**src/rtl/seq_det_ctrl.sv**
```systemverilog
// seq_det_ctrl: programmable serial pattern detector with arm/stop sequencing,
// saturating match counter, auto-stop target and a sticky, acknowledged done flag.
module seq_det_ctrl #(
    parameter  int unsigned MAX_LEN = 8,
    parameter  int unsigned CNT_W   = 8,
    localparam int unsigned LEN_W   = $clog2(MAX_LEN + 1)
) (
    input  logic               clk,
    input  logic               rst,
    input  logic               cfg_we,
    input  logic [MAX_LEN-1:0] cfg_pattern,
    input  logic [LEN_W-1:0]   cfg_len,
    input  logic               cfg_overlap,
    input  logic [CNT_W-1:0]   cfg_target,
    input  logic               start,
    input  logic               stop,
    input  logic               in,
    input  logic               in_valid,
    input  logic               done_ack,
    output logic               match,
    output logic [CNT_W-1:0]   match_cnt,
    output logic               busy,
    output logic               done,
    output logic               cfg_err
);

    typedef enum logic [1:0] {
        ST_IDLE  = 2'd0,
        ST_ARMED = 2'd1,
        ST_DONE  = 2'd2
    } state_e;

    state_e             state_q,   state_d;
    logic [MAX_LEN-1:0] pattern_q, pattern_d;
    logic [LEN_W-1:0]   len_q,     len_d;
    logic               overlap_q, overlap_d;
    logic [CNT_W-1:0]   target_q,  target_d;
    // Only MAX_LEN-1 past bits are kept; the incoming bit completes the window.
    logic [MAX_LEN-2:0] hist_q,    hist_d;
    logic [LEN_W-1:0]   seen_q,    seen_d;
    logic [CNT_W-1:0]   cnt_q,     cnt_d;
    logic               match_q,   match_d;
    logic               busy_q,    busy_d;
    logic               done_q,    done_d;
    logic               cfg_err_q, cfg_err_d;

    logic [MAX_LEN-1:0] shift_hist_c;
    logic [MAX_LEN-1:0] len_mask_c;
    logic [LEN_W-1:0]   seen_inc_c;
    logic [CNT_W-1:0]   cnt_inc_c;
    logic               hit_c;
    logic [LEN_W-1:0]   start_len_c;
    logic               start_len_ok_c;

    // Window compare: shifted history against the low len bits of the pattern.
    always_comb begin
        shift_hist_c = {hist_q, in};
        seen_inc_c   = (seen_q >= LEN_W'(MAX_LEN)) ? seen_q : seen_q + LEN_W'(1);
        cnt_inc_c    = (&cnt_q) ? cnt_q : cnt_q + CNT_W'(1);
        len_mask_c   = '0;
        for (int unsigned i = 0; i < MAX_LEN; i++) begin
            len_mask_c[i] = (LEN_W'(i) < len_q);
        end
        hit_c = (seen_inc_c >= len_q) &&
                ((shift_hist_c & len_mask_c) == (pattern_q & len_mask_c));
    end

    // A config write in the same cycle as start is seen by that start.
    always_comb begin
        start_len_c    = cfg_we ? cfg_len : len_q;
        start_len_ok_c = (start_len_c != '0) && (start_len_c <= LEN_W'(MAX_LEN));
    end

    // Next-state and output decode.
    always_comb begin
        state_d   = state_q;
        pattern_d = pattern_q;
        len_d     = len_q;
        overlap_d = overlap_q;
        target_d  = target_q;
        hist_d    = hist_q;
        seen_d    = seen_q;
        cnt_d     = cnt_q;
        match_d   = 1'b0;
        cfg_err_d = 1'b0;

        case (state_q)
            ST_IDLE: begin
                if (cfg_we) begin
                    pattern_d = cfg_pattern;
                    len_d     = cfg_len;
                    overlap_d = cfg_overlap;
                    target_d  = cfg_target;
                end
                if (stop) begin
                    state_d = ST_IDLE;
                end else if (start) begin
                    if (start_len_ok_c) begin
                        state_d = ST_ARMED;
                        cnt_d   = '0;
                        hist_d  = '0;
                        seen_d  = '0;
                    end else begin
                        cfg_err_d = 1'b1;
                    end
                end
            end

            ST_ARMED: begin
                if (cfg_we) begin
                    cfg_err_d = 1'b1;
                end
                if (stop) begin
                    state_d = ST_IDLE;
                end else if (in_valid) begin
                    hist_d = shift_hist_c[MAX_LEN-2:0];
                    seen_d = seen_inc_c;
                    if (hit_c) begin
                        match_d = 1'b1;
                        cnt_d   = cnt_inc_c;
                        if (!overlap_q) begin
                            seen_d = '0;
                        end
                        if ((target_q != '0) && (cnt_inc_c == target_q)) begin
                            state_d = ST_DONE;
                        end
                    end
                end
            end

            ST_DONE: begin
                if (cfg_we) begin
                    cfg_err_d = 1'b1;
                end
                if (done_ack) begin
                    state_d = ST_IDLE;
                end
            end

            default: begin
                state_d = ST_IDLE;
            end
        endcase

        busy_d = (state_d == ST_ARMED);
        done_d = (state_d == ST_DONE);
    end

    // State, config and status registers with synchronous reset to defaults.
    always_ff @(posedge clk) begin
        if (rst) begin
            state_q   <= ST_IDLE;
            pattern_q <= MAX_LEN'(4'b1010);
            len_q     <= LEN_W'(4);
            overlap_q <= 1'b1;
            target_q  <= '0;
            hist_q    <= '0;
            seen_q    <= '0;
            cnt_q     <= '0;
            match_q   <= 1'b0;
            busy_q    <= 1'b0;
            done_q    <= 1'b0;
            cfg_err_q <= 1'b0;
        end else begin
            state_q   <= state_d;
            pattern_q <= pattern_d;
            len_q     <= len_d;
            overlap_q <= overlap_d;
            target_q  <= target_d;
            hist_q    <= hist_d;
            seen_q    <= seen_d;
            cnt_q     <= cnt_d;
            match_q   <= match_d;
            busy_q    <= busy_d;
            done_q    <= done_d;
            cfg_err_q <= cfg_err_d;
        end
    end

    assign match     = match_q;
    assign match_cnt = cnt_q;
    assign busy      = busy_q;
    assign done      = done_q;
    assign cfg_err   = cfg_err_q;

endmodule

```
**config.mk**
```make
export PLATFORM = ihp-sg13g2
export DESIGN_NAME = seq_det_ctrl
export DESIGN_NICKNAME = d
export VERILOG_FILES = /design/src/rtl/seq_det_ctrl.sv
export SDC_FILE = /design/constraint.sdc
export NUM_CORES = 1
export LEC_CHECK = 0
export ABC_AREA = 1
export BUFFER_PORTS_ARGS = -buffer_cell sg13g2_buf_4
export CAP_MARGIN = 10
export CORE_ASPECT_RATIO = 0.9
export CORE_MARGIN = 30
export CORE_UTILIZATION = 55
export DETAILED_ROUTE_END_ITERATION = 8
export PLACE_DENSITY_LB_ADDON = 0.15
export SYNTH_ARGS = -nofsm -noshare
export SYNTH_HDL_FRONTEND = slang
export SYNTH_SLANG_ARGS = --single-unit
```
**constraint.sdc**
```tcl
create_clock -name clk -period 3.5 [get_ports clk]
set_clock_uncertainty 0.05 [all_clocks]
set_input_delay 0.35 -clock clk [delete_from_list [all_inputs] [get_ports clk]]
set_output_delay 0.35 -clock clk [all_outputs]
set_load 0.005 [all_outputs]
```
==> qor.yml, run 1 <==
clock_tree:
  clkLatencyLatePin_ns: 0.24
  tritoncts: "done"
  cts-buffers-inserted: 9
  ctsHoldBuffers: 0
  cts_setup_buffers: 0
  clk_pin_slew_ns: 0.05
  cts_root_buf: "buf_4"
  clk_path_buf_depth: 2
  cts.sinks: 44
  htreeDepth: 3
  cts_resized: 0
placed_design:
  dp_hpwl_mm: 7.42
  io_buffers: 40
  gp_congestion: 0.501
critical_path:
  cp.arrival_ns: 1.87
  path_buf_inv: 0
  crit_chain: "nand3_1 -> nor3_2 -> nand4_1 -> o21ai_1 -> nor2_1 -> nor2_2 -> nand2_2 -> nor2_2 -> nand3_1 -> a21oi_1"
  max_stage_delay_ns: 0.37
  cp-end-kind: "flip-flop"
  crit_type: "reg -> reg"
  crit_path_start_kind: "flip-flop"
  cp_top_family: "simple AND/OR/NAND/NOR gates"
  r2r_slack_ns: 1.70
  crit_required_ns: 3.57
  crit_slowest_cell: "nand4_1"
  worstPathMaxFanout: 8
logic_synthesis:
  synth_most_common_cell: "a21oi_1"
  synth_area_leaders: "dfrbpq_1 47%, a21oi_1 8.9%, o21ai_1 7.3%"
  synth_ff_type: "dfrbpq_1"
  synth_common_cells: "45 x a21oi_1, 44 x dfrbpq_1, 44 x nand2_1"
  ys_seq_elements: 44
  synth_top_area_share_pct: 47.0
  ys_warn_count: 1
  synth_top_area_cell: "dfrbpq_1"
  seq_area_frac_synth_pct: 47.0
  netlist_area_mm2: 0.00458
  syn_area_per_cell_um2: 13.9
  synth_cell_type_count: 26
  synthCells: 329
floorplanning:
  tap-cell-count: 0
  dieArea_mm2: 0.0229
  dieWidth_um: 156
  die_y_um: 147
  fp-row-count: 22
  pin_count: 41
  placeableCoreArea_mm2: 0.00794
  start_util_pct: 57.7
sta:
  fmax_ghz: 0.555
  setup_viol_count_final: 0
  tightestPinTransition_ns: 0.389
  drv_fanout: 0
  tns_ns: 0
  maxSlewViolCount: 0
  hold_viol_final: 0
  relSlewSlack_pct: 84.5
  whs_ns: 0.224
  finalCritPeriodShare_pct: 51.5
  min_period_ns: 1.80
  rsz0062_at_grt: "no"
grt:
  antenna_found_initial: 0
  grt_overflow: 0
  grt_max_degree: 9
  grt_pass1_vias: 2341
  grt_pass1_wl_mm: 14.3
  grt_use_total_pct: 5.59
final_layout:
  drive_gt1_share_pct: 13.5
  regArea_mm2: 0.00216
  final_nets: 456
  antenna_cells: 0
  syn2layout_area_growth_pct: 23.1
  multi_input_area_mm2: 0.00208
  fillers: 414
routing:
  drc: 0
  antenna_left: 0
  wl_mm: 9.13
  vias: 2326
  vias_per_cell: 5.42
  wl_per_cell_um: 21.3
  firstDrtPassIters: 4
  drt-initial-drc-count: 163
pwr:
  ir_drop_mv: 2.41
  pwr_density_cell_mw_per_mm2: 196
  leakage_nw: 167
hold_path:
  hold_path.class: "in -> reg"
outcome:
  status: "complete, no violations"
run:
  drv_cap: 0
[flip-flops by register name, summed over array words and instances (netlist names)]
| register | cells |
|---|---|
| state_q | 2 |
| cfg_err | 1 |
| target_q | 8 |
| seen_q | 4 |
| match_cnt | 8 |
| overlap_q | 1 |
| match | 1 |
| pattern_q | 8 |
| len_q | 4 |
| hist_q | 7 |
[cell type report]
type	count	share of cell area, %
inverters	42	4.15
tie cells	44	5.66
flip-flops and latches	44	38.2
clock inverters	4	0.386
multi-input cells	230	36.9
clock buffers	9	2.32
repair buffers	56	12.4
[per-layer routing]
layer | GRT usage, % | routed length (µm) | vias up
Metal1 | - | - | 1273
Metal2 | 13.9 | 4850 | 1013
Metal3 | 9.00 | 4100 | 40
Metal4 | 0 | 180 | 0
Metal5 | 0 | 0 | -
[power by group]
| group | total [mW] | switching (mW) | internal [mW] |
|---|---|---|---|
| Clock | 0.214 | 0.116 | 0.0979 |
| Combinational | 0.153 | 0.0849 | 0.0679 |
| Sequential | 0.741 | 0.0210 | 0.720 |
| Total | 1.11 | 0.222 | 0.886 |
[cells by family (layout without fill, tap and decap cells)]
logic type	count (synthesis)	in the layout	synth area share (%)
DFF	44	44	47.0
buffers and inverters	54	111	7.36
other	1	44	0.158
xor gates and xnor gates	18	18	5.70
AOI/OAI and AO/OA	85	85	17.0
and+or+nand+nor	127	127	22.7
[placed cells by master, fill, tap and decap left out, drive strengths merged]
cell type	synthesis	routed
a21oi	45	45
a221oi	1	1
a22oi	2	2
and2	1	1
and3	1	1
buf	12	65
dfrbpq	44	44
inv	42	46
nand2	46	46
nand2b	5	5
nand3	13	13
nand3b	1	1
nand4	3	3
nor2	36	36
nor2b	4	4
nor3	17	17
o21ai	37	37
tiehi	1	44
xnor2	10	10
xor2	8	8
[worst register-to-register path: cells and delay by family (launching register included)]
family	cells	stage delay, ns
flops	1	0.27
simple gates	8	1.07
compound gates	2	0.29
[metrics by stage]
stage	cells	util (%)	worst slack (ns)	power, mW	cell area (µm²)
after global placement	416	69.1	1.65	0.897	5490
after CTS	429	71.0	1.73	1.11	5640
after detailed placement	416	69.1	1.54	0.901	5490
after global routing	429	71.0	1.54	1.15	5640
after floorplan	372	-	2.08	0.842	4900
final	429	71.0	1.70	1.11	5640
[path summary, 6_finish.rpt]
check / startpoint / end / cells past startpoint
hold / removal: rst / state_q[0]$_SDFF_PP0_ / 2
hold reg to reg: target_q[2]$_SDFFE_PP0P_ / target_q[2]$_SDFFE_PP0P_ / 2
setup reg to reg: match_cnt[0]$_SDFFE_PP0P_ / state_q[1]$_SDFF_PP0_ / 10
setup / recovery: match_cnt[0]$_SDFFE_PP0P_ / state_q[1]$_SDFF_PP0_ / 10
Note: power is estimated with default switching activity, not from simulation.
==> run 2: changes to the inputs <==
--- a/config.mk
+++ b/config.mk
@@ -5,12 +5,12 @@
 export SDC_FILE = /design/constraint.sdc
 export NUM_CORES = 1
 export LEC_CHECK = 0
-export ABC_AREA = 1
+export ABC_AREA = 0
 export BUFFER_PORTS_ARGS = -buffer_cell sg13g2_buf_4
 export CAP_MARGIN = 10
 export CORE_ASPECT_RATIO = 0.9
 export CORE_MARGIN = 30
-export CORE_UTILIZATION = 55
+export CORE_UTILIZATION = 52
 export DETAILED_ROUTE_END_ITERATION = 8
 export PLACE_DENSITY_LB_ADDON = 0.15
 export SYNTH_ARGS = -nofsm -noshare
==> constraint.sdc (replaced) <==
create_clock -name clk -period 1.6 [get_ports clk]
set_clock_uncertainty 0.05 [all_clocks]
set_input_delay 0.16 -clock clk [delete_from_list [all_inputs] [get_ports clk]]
set_output_delay 0.16 -clock clk [all_outputs]
set_load 0.005 [all_outputs]
==> qor.yml, run 2 <==
outcome:
  status: "complete, no violations"
final_layout:
  final_nets: 481  # +5.5%
  layout_common_cells: "66 x nand2_1, 49 x buf_4, 44 x tiehi"
  finalNonFillerCells: 454  # +5.8%
  drive_gt1_share_pct: 15.9  # +2.3 points
  layout_commonest_cell: "nand2_1"
  antenna_cells: 0  # unchanged
  syn2layout_area_growth_pct: 23.5
  fillers: 509  # +23%
  final_cell_area_mm2: 0.00616  # +9.2%
routing:
  wl_per_cell_um: 22.7  # +6.5%
  wl_mm: 10.3  # +13%
  wl_metal4_um: 336  # +87%
  antenna_left: 0  # unchanged
  firstDrtPassIters: 4  # unchanged
  drt-initial-drc-count: 190  # +17%
  vias: 2582  # +11%
  drc: 0  # unchanged
  routedLengthmetal2_mm: 5.27  # +8.6%
  wl_metal3_mm: 4.69  # +14%
  vias_per_cell: 5.69  # +4.9%
floorplanning:
  start_util_pct: 53.5  # -4.2 points
  pin_count: 41  # unchanged
  die_y_um: 153  # +4.3%
  dieWidth_um: 163  # +4.5%
  tap-cell-count: 0  # unchanged
  placeableCoreArea_mm2: 0.00932  # +17%
  dieArea_mm2: 0.0250  # +9.0%
  fp-row-count: 24  # +9.1%
grt:
  antenna_found_initial: 0  # unchanged
  grt_use_total_pct: 5.61  # +0.011 points
  grt_pass1_wl_mm: 16.1  # +13%
  grt_max_degree: 9  # unchanged
  grt_overflow: 0  # unchanged
  grt_pass1_vias: 2687  # +15%
clock_tree:
  clk_pin_slew_ns: 0.05  # about the same
  cts.sinks: 44  # unchanged
  clk_path_buf_depth: 2  # unchanged
  clkLatencyLatePin_ns: 0.23  # about the same
  tritoncts: "done"
  cts-buffers-inserted: 9  # unchanged
  cts_root_buf: "buf_4"
  htreeDepth: 3  # unchanged
logic_synthesis:
  synth_most_common_cell: "nand2_1"
  synth_top_area_cell: "dfrbpq_1"
  synthCells: 342  # +4.0%
  syn_area_per_cell_um2: 14.6  # +4.7%
  ys_warn_count: 1  # unchanged
  synth_cell_type_count: 32  # +23%
  seq_area_frac_synth_pct: 43.2  # -3.8 points
  netlist_area_mm2: 0.00499  # +8.8%
  ys_seq_elements: 44  # unchanged
  synth_common_cells: "66 x nand2_1, 44 x dfrbpq_1, 40 x a21oi_1"
  synth_area_leaders: "dfrbpq_1 43%, nand2_1 9.6%, a21oi_1 7.3%"
  synth_ff_type: "dfrbpq_1"
  synth_top_area_share_pct: 43.2  # -3.8 points
placed_design:
  gp_congestion: 0.515  # +2.9%
  dp_hpwl_mm: 8.23  # +11%
  place_inst: 432  # +3.8%
  io_buffers: 40  # unchanged
  post_dp_cell_area_mm2: 0.00590  # +7.4%
critical_path:
  r2r_start: "match_cnt[1]$_SDFFE_PP0P_"
  crit_required_ns: 1.67  # -1.90 ns
  cp-end-kind: "flip-flop"
  worstPathMaxFanout: 8  # unchanged
  reg2regPathDepth: 7  # -3
  r2r_slack_ns: 0.07  # -1.62 ns
  crit_chain: "and4_2 -> nand3_1 -> nand2_1 -> mux2_1 -> or3_1 -> nor4_2 -> a21o_1"
  r2r-end: "state_q[1]$_SDFF_PP0_"
  cp.arrival_ns: 1.59  # -0.28 ns
  crit_path_start_kind: "flip-flop"
  crit_type: "reg -> reg"
  crit_slowest_cell: "dfrbpq_1"
  max_stage_delay_ns: 0.28  # -0.09 ns
sta:
  fmax_ghz: 0.655  # +18%
  drv_fanout: 0  # unchanged
  finalCritPeriodShare_pct: 95.4  # +44 points
  relSlewSlack_pct: 84.7  # +0.19 points
  tns_ns: 0  # unchanged
  hold_viol_final: 0  # unchanged
  maxSlewViolCount: 0  # unchanged
  setup_viol_count_final: 0  # unchanged
  tightestPinTransition_ns: 0.384  # -0.00469 ns
  rsz0062_at_grt: "yes"
  min_period_ns: 1.53  # -0.276 ns
hold_path:
  hold_path.class: "in -> reg"
  worstHoldPathCells: 3  # +1
  whs_endpoint: "pattern_q[6]$_SDFFE_PP0P_"
  hp-start: "cfg_pattern[6]"
pwr:
  finalPower_mw: 2.25  # +100%
  pwr_density_cell_mw_per_mm2: 365  # +86%
  leakage_nw: 226  # +35%
  ir_drop_mv: 6.11  # +150%
run:
  drv_cap: 0  # unchanged
-- run 2: power by group --
| part | switching [mW] | internal, mW | total (mW) |
|---|---|---|---|
| Combinational | 0.126 | 0.110 | 0.236 |
| Sequential | 0.0219 | 1.52 | 1.54 |
| Clock | 0.253 | 0.214 | 0.467 |
-- run 2: per-layer routing --
layer,GRT usage (%),vias to the layer above,share of wire (%)
Metal1,-,1375,-
Metal2,13.1,1146,51
Metal5,0,-,0
Metal4,0.284,0,3.3
Metal3,9.40,61,46
-- run 2: worst max path at each step --
stage                                    from               endpoint  slack [ns]  depth (start not counted)
global route        match_cnt[1]$_SDFFE_PP0P_  state_q[1]$_SDFF_PP0_       -0.01                          8
global placement    match_cnt[1]$_SDFFE_PP0P_  state_q[1]$_SDFF_PP0_        0.02                          7
detailed placement  match_cnt[1]$_SDFFE_PP0P_  state_q[1]$_SDFF_PP0_        0.05                          7
CTS                 match_cnt[1]$_SDFFE_PP0P_  state_q[1]$_SDFF_PP0_        0.02                          7
finish              match_cnt[1]$_SDFFE_PP0P_  state_q[1]$_SDFF_PP0_        0.07                          7
floorplan           match_cnt[1]$_SDFFE_PP0P_  state_q[1]$_SDFF_PP0_        0.20                          8
-- run 2: kinds of logic (layout without fill, tap and decap cells) --
group / after synthesis / after routing / synth area share, %
flip-flops: 44 / 44 / 43.2
buffers and inverters: 37 / 106 / 7.21
AO/OA/AOI/OAI: 86 / 86 / 16.9
multiplexers: 4 / 4 / 1.46
other: 1 / 44 / 0.146
AND/OR/NAND/NOR: 153 / 153 / 26.1
XOR/XNOR: 17 / 17 / 4.95
-- run 2: cell type report --
cell class                      instances  area [µm²]  share of cell area (%)
Multi-Input combinational cell        260        2470                    40.2
Timing Repair Buffer                   79         969                    15.7
Sequential cell                        44        2170                    35.2
Tie cell                               44         319                    5.19
Inverter                               14        76.2                    1.24
Clock buffer                            9         131                    2.12
Clock inverter                          4        21.8                   0.354
-- run 2: per-stage QoR --
step                util (%)  hold WS (ns)  setup WS, ns
floorplan                  -         0.216         0.195
global placement        63.3         0.245        0.0235
detailed placement      63.3         0.254        0.0490
CTS                     64.9        0.0393        0.0212
global route            66.1        0.0359       -0.0129
finish                  66.1        0.0468        0.0735
-- run 2: what timing repair did --
item,4_1_cts,5_1_grt
setup buffers,0,9
endpoints found under the hold margin,0,0
setup endpoints to repair,0,17
hold buffers,0,0
resized for setup,0,13
-- run 2: critical path: cells and delay by family, from the launching register on --
family             cells  cell delay (ns)
AOI/OAI and AO/OA      1             0.16
DFF                    1             0.28
muxes                  1             0.17
and+or+nand+nor        5             0.75
==> run 3: changes to the inputs <==
--- a/config.mk
+++ b/config.mk
@@ -10,7 +10,7 @@
 export CAP_MARGIN = 10
 export CORE_ASPECT_RATIO = 0.9
 export CORE_MARGIN = 30
-export CORE_UTILIZATION = 52
+export CORE_UTILIZATION = 55
 export DETAILED_ROUTE_END_ITERATION = 8
 export PLACE_DENSITY_LB_ADDON = 0.15
 export SYNTH_ARGS = -nofsm -noshare
==> constraint.sdc (replaced) <==
create_clock -name clk -period 1.8 [get_ports clk]
set_clock_uncertainty 0.05 [all_clocks]
set_input_delay 0.18 -clock clk [delete_from_list [all_inputs] [get_ports clk]]
set_output_delay 0.18 -clock clk [all_outputs]
set_load 0.005 [all_outputs]
==> qor.yml, run 3 (same netlist as run 2, synthesis figures left out) <==
critical_path:
  cp.arrival_ns: 1.74  # +0.15 ns
  crit_path_start_kind: "flip-flop"
  crit_required_ns: 1.86  # +0.19 ns
  reg2regPathDepth: 7  # unchanged
  worstPathMaxFanout: 8  # unchanged
  crit_type: "reg -> reg"
  cp-end-kind: "flip-flop"
sta:
  maxSlewViolCount: 0  # unchanged
  setup_viol_count_final: 0  # unchanged
  relSlewSlack_pct: 85.1  # +0.45 points
  rsz0062_at_grt: "no"
  layout_setup_ws_ns: 0.121  # +0.0477 ns
  fmax_ghz: 0.596  # -9.1%
  hold_viol_final: 0  # unchanged
  whs_ns: 0.0598  # +0.0130 ns
  min_period_ns: 1.68  # +0.152 ns
  tns_ns: 0  # unchanged
  tightestPinTransition_ns: 0.373  # -0.0112 ns
  finalCritPeriodShare_pct: 93.3  # -2.1 points
  drv_fanout: 0  # unchanged
placed_design:
  dp_hpwl_mm: 8.20  # -0.38%
  place_inst: 429  # -0.69%
  io_buffers: 40  # unchanged
  post_dp_cell_area_mm2: 0.00581  # -1.4%
  preCtsSetupSlack_ns: 0.149  # +0.0998 ns
  gp_congestion: 0.513  # -0.31%
floorplanning:
  dieWidth_um: 160  # -1.7%
  die_y_um: 150  # -1.7%
  placeableCoreArea_mm2: 0.00868  # -6.9%
  start_util_pct: 57.4  # +3.9 points
  tap-cell-count: 0  # unchanged
  fp-row-count: 23  # -4.2%
  pin_count: 41  # unchanged
  dieArea_mm2: 0.0241  # -3.4%
routing:
  wl_per_cell_um: 23.0  # +1.4%
  vias_per_cell: 5.81  # +2.2%
  wl_metal3_mm: 4.58  # -2.3%
  vias: 2581  # -0.039%
  routedLengthmetal2_mm: 5.43  # +3.1%
  drc: 0  # unchanged
  antenna_left: 0  # unchanged
  drt-initial-drc-count: 161  # -15%
  firstDrtPassIters: 4  # unchanged
  wl_metal4_um: 202  # -40%
  wl_mm: 10.2  # -0.83%
grt:
  grt_max_degree: 9  # unchanged
  grt_pass1_vias: 2640  # -1.7%
  grt_pass1_wl_mm: 16.3  # +1.1%
  grt_overflow: 0  # unchanged
  grt_use_total_pct: 5.94  # +0.33 points
  antenna_found_initial: 0  # unchanged
clock_tree:
  cts_resized: 0  # unchanged
  htreeDepth: 3  # unchanged
  clk_path_buf_depth: 2  # unchanged
  cts_root_buf: "buf_4"
  cts-buffers-inserted: 9  # unchanged
  tritoncts: "done"
  cts_setup_buffers: 0  # unchanged
  cts.sinks: 44  # unchanged
  ctsHoldBuffers: 0  # unchanged
  clk_pin_slew_ns: 0.05  # about the same
  clkLatencyLatePin_ns: 0.23  # about the same
pwr:
  finalPower_mw: 1.98  # -12%
  pwr_density_cell_mw_per_mm2: 331  # -9.3%
  leakage_nw: 194  # -14%
  ir_drop_mv: 4.15  # -32%
final_layout:
  utilization_pct: 68.9  # +2.8 points
  final_nets: 471  # -2.1%
  final_cell_area_mm2: 0.00598  # -2.9%
  multi_input_area_mm2: 0.00246  # -0.44%
  layout_common_cells: "66 x nand2_1, 49 x buf_4, 44 x dfrbpq_1, 44 x tiehi, 40 x a21oi_1"
  finalNonFillerCells: 444  # -2.2%
  syn2layout_area_growth_pct: 19.9
  layout_commonest_cell: "nand2_1"
  regArea_mm2: 0.00216  # -0.50%
  antenna_cells: 0  # unchanged
  drive_gt1_share_pct: 12.8  # -3.0 points
  fillers: 467  # -8.3%
run:
  drv_cap: 0  # unchanged
hold_path:
  worstHoldPathCells: 2  # -1
  hold_path.class: "in -> reg"
outcome:
  status: "complete, no violations"
-- run 3: changes by cell type in the layout (fill, tap and decap cells not counted) --
cell and delta:
a21oi_1 +1, a21oi_2 -1, and4_1 +1, and4_2 -1
buf_1 -4, buf_2 -1, buf_8 -5, dfrbpq_1 +6
dfrbpq_2 -6, nor2b_1 +1, nor2b_2 -1
-- run 3: per-layer routing --
| layer | track usage (%) | vias up | part of all wire, % |
|---|---|---|---|
| Metal1 | - | 1358 | - |
| Metal2 | 15.0 | 1175 | 53 |
| Metal3 | 9.42 | 48 | 45 |
| Metal4 | 0.0383 | 0 | 2.0 |
| Metal5 | 0 | - | 0 |
-- run 3: cell type report --
type	count	share of cell area, %
Sequential cell	44	36.0
Multi-Input combinational cell	260	41.2
Clock buffer	9	2.18
Inverter	14	1.27
Clock inverter	4	0.364
Tie cell	44	5.34
Timing Repair Buffer	69	13.6
-- run 3: critical path: stages (launching register included) --
cell      delay, ns
dfrbpq_1       0.29
and4_1         0.29
nand3_1        0.18
nand2_1        0.12
mux2_1         0.18
or3_1          0.15
nor4_2         0.16
a21o_1         0.15
-- run 3: path summary, 6_finish.rpt --
path	from	slack [ns]	end
max	match_cnt[1]$_SDFFE_PP0P_	0.12	state_q[1]$_SDFF_PP0_
min	rst	0.06	len_q[3]$_SDFFE_PP0P_
min reg2reg	hist_q[6]$_SDFFE_PP0P_	0.27	hist_q[6]$_SDFFE_PP0P_
max reg2reg	match_cnt[1]$_SDFFE_PP0P_	0.12	state_q[1]$_SDFF_PP0_
-- run 3: report_power, final --
group          switching, mW  internal (mW)  total [mW]
sequential            0.0195           1.35        1.37
combinational          0.110         0.0832       0.193
clock                  0.226          0.191       0.417
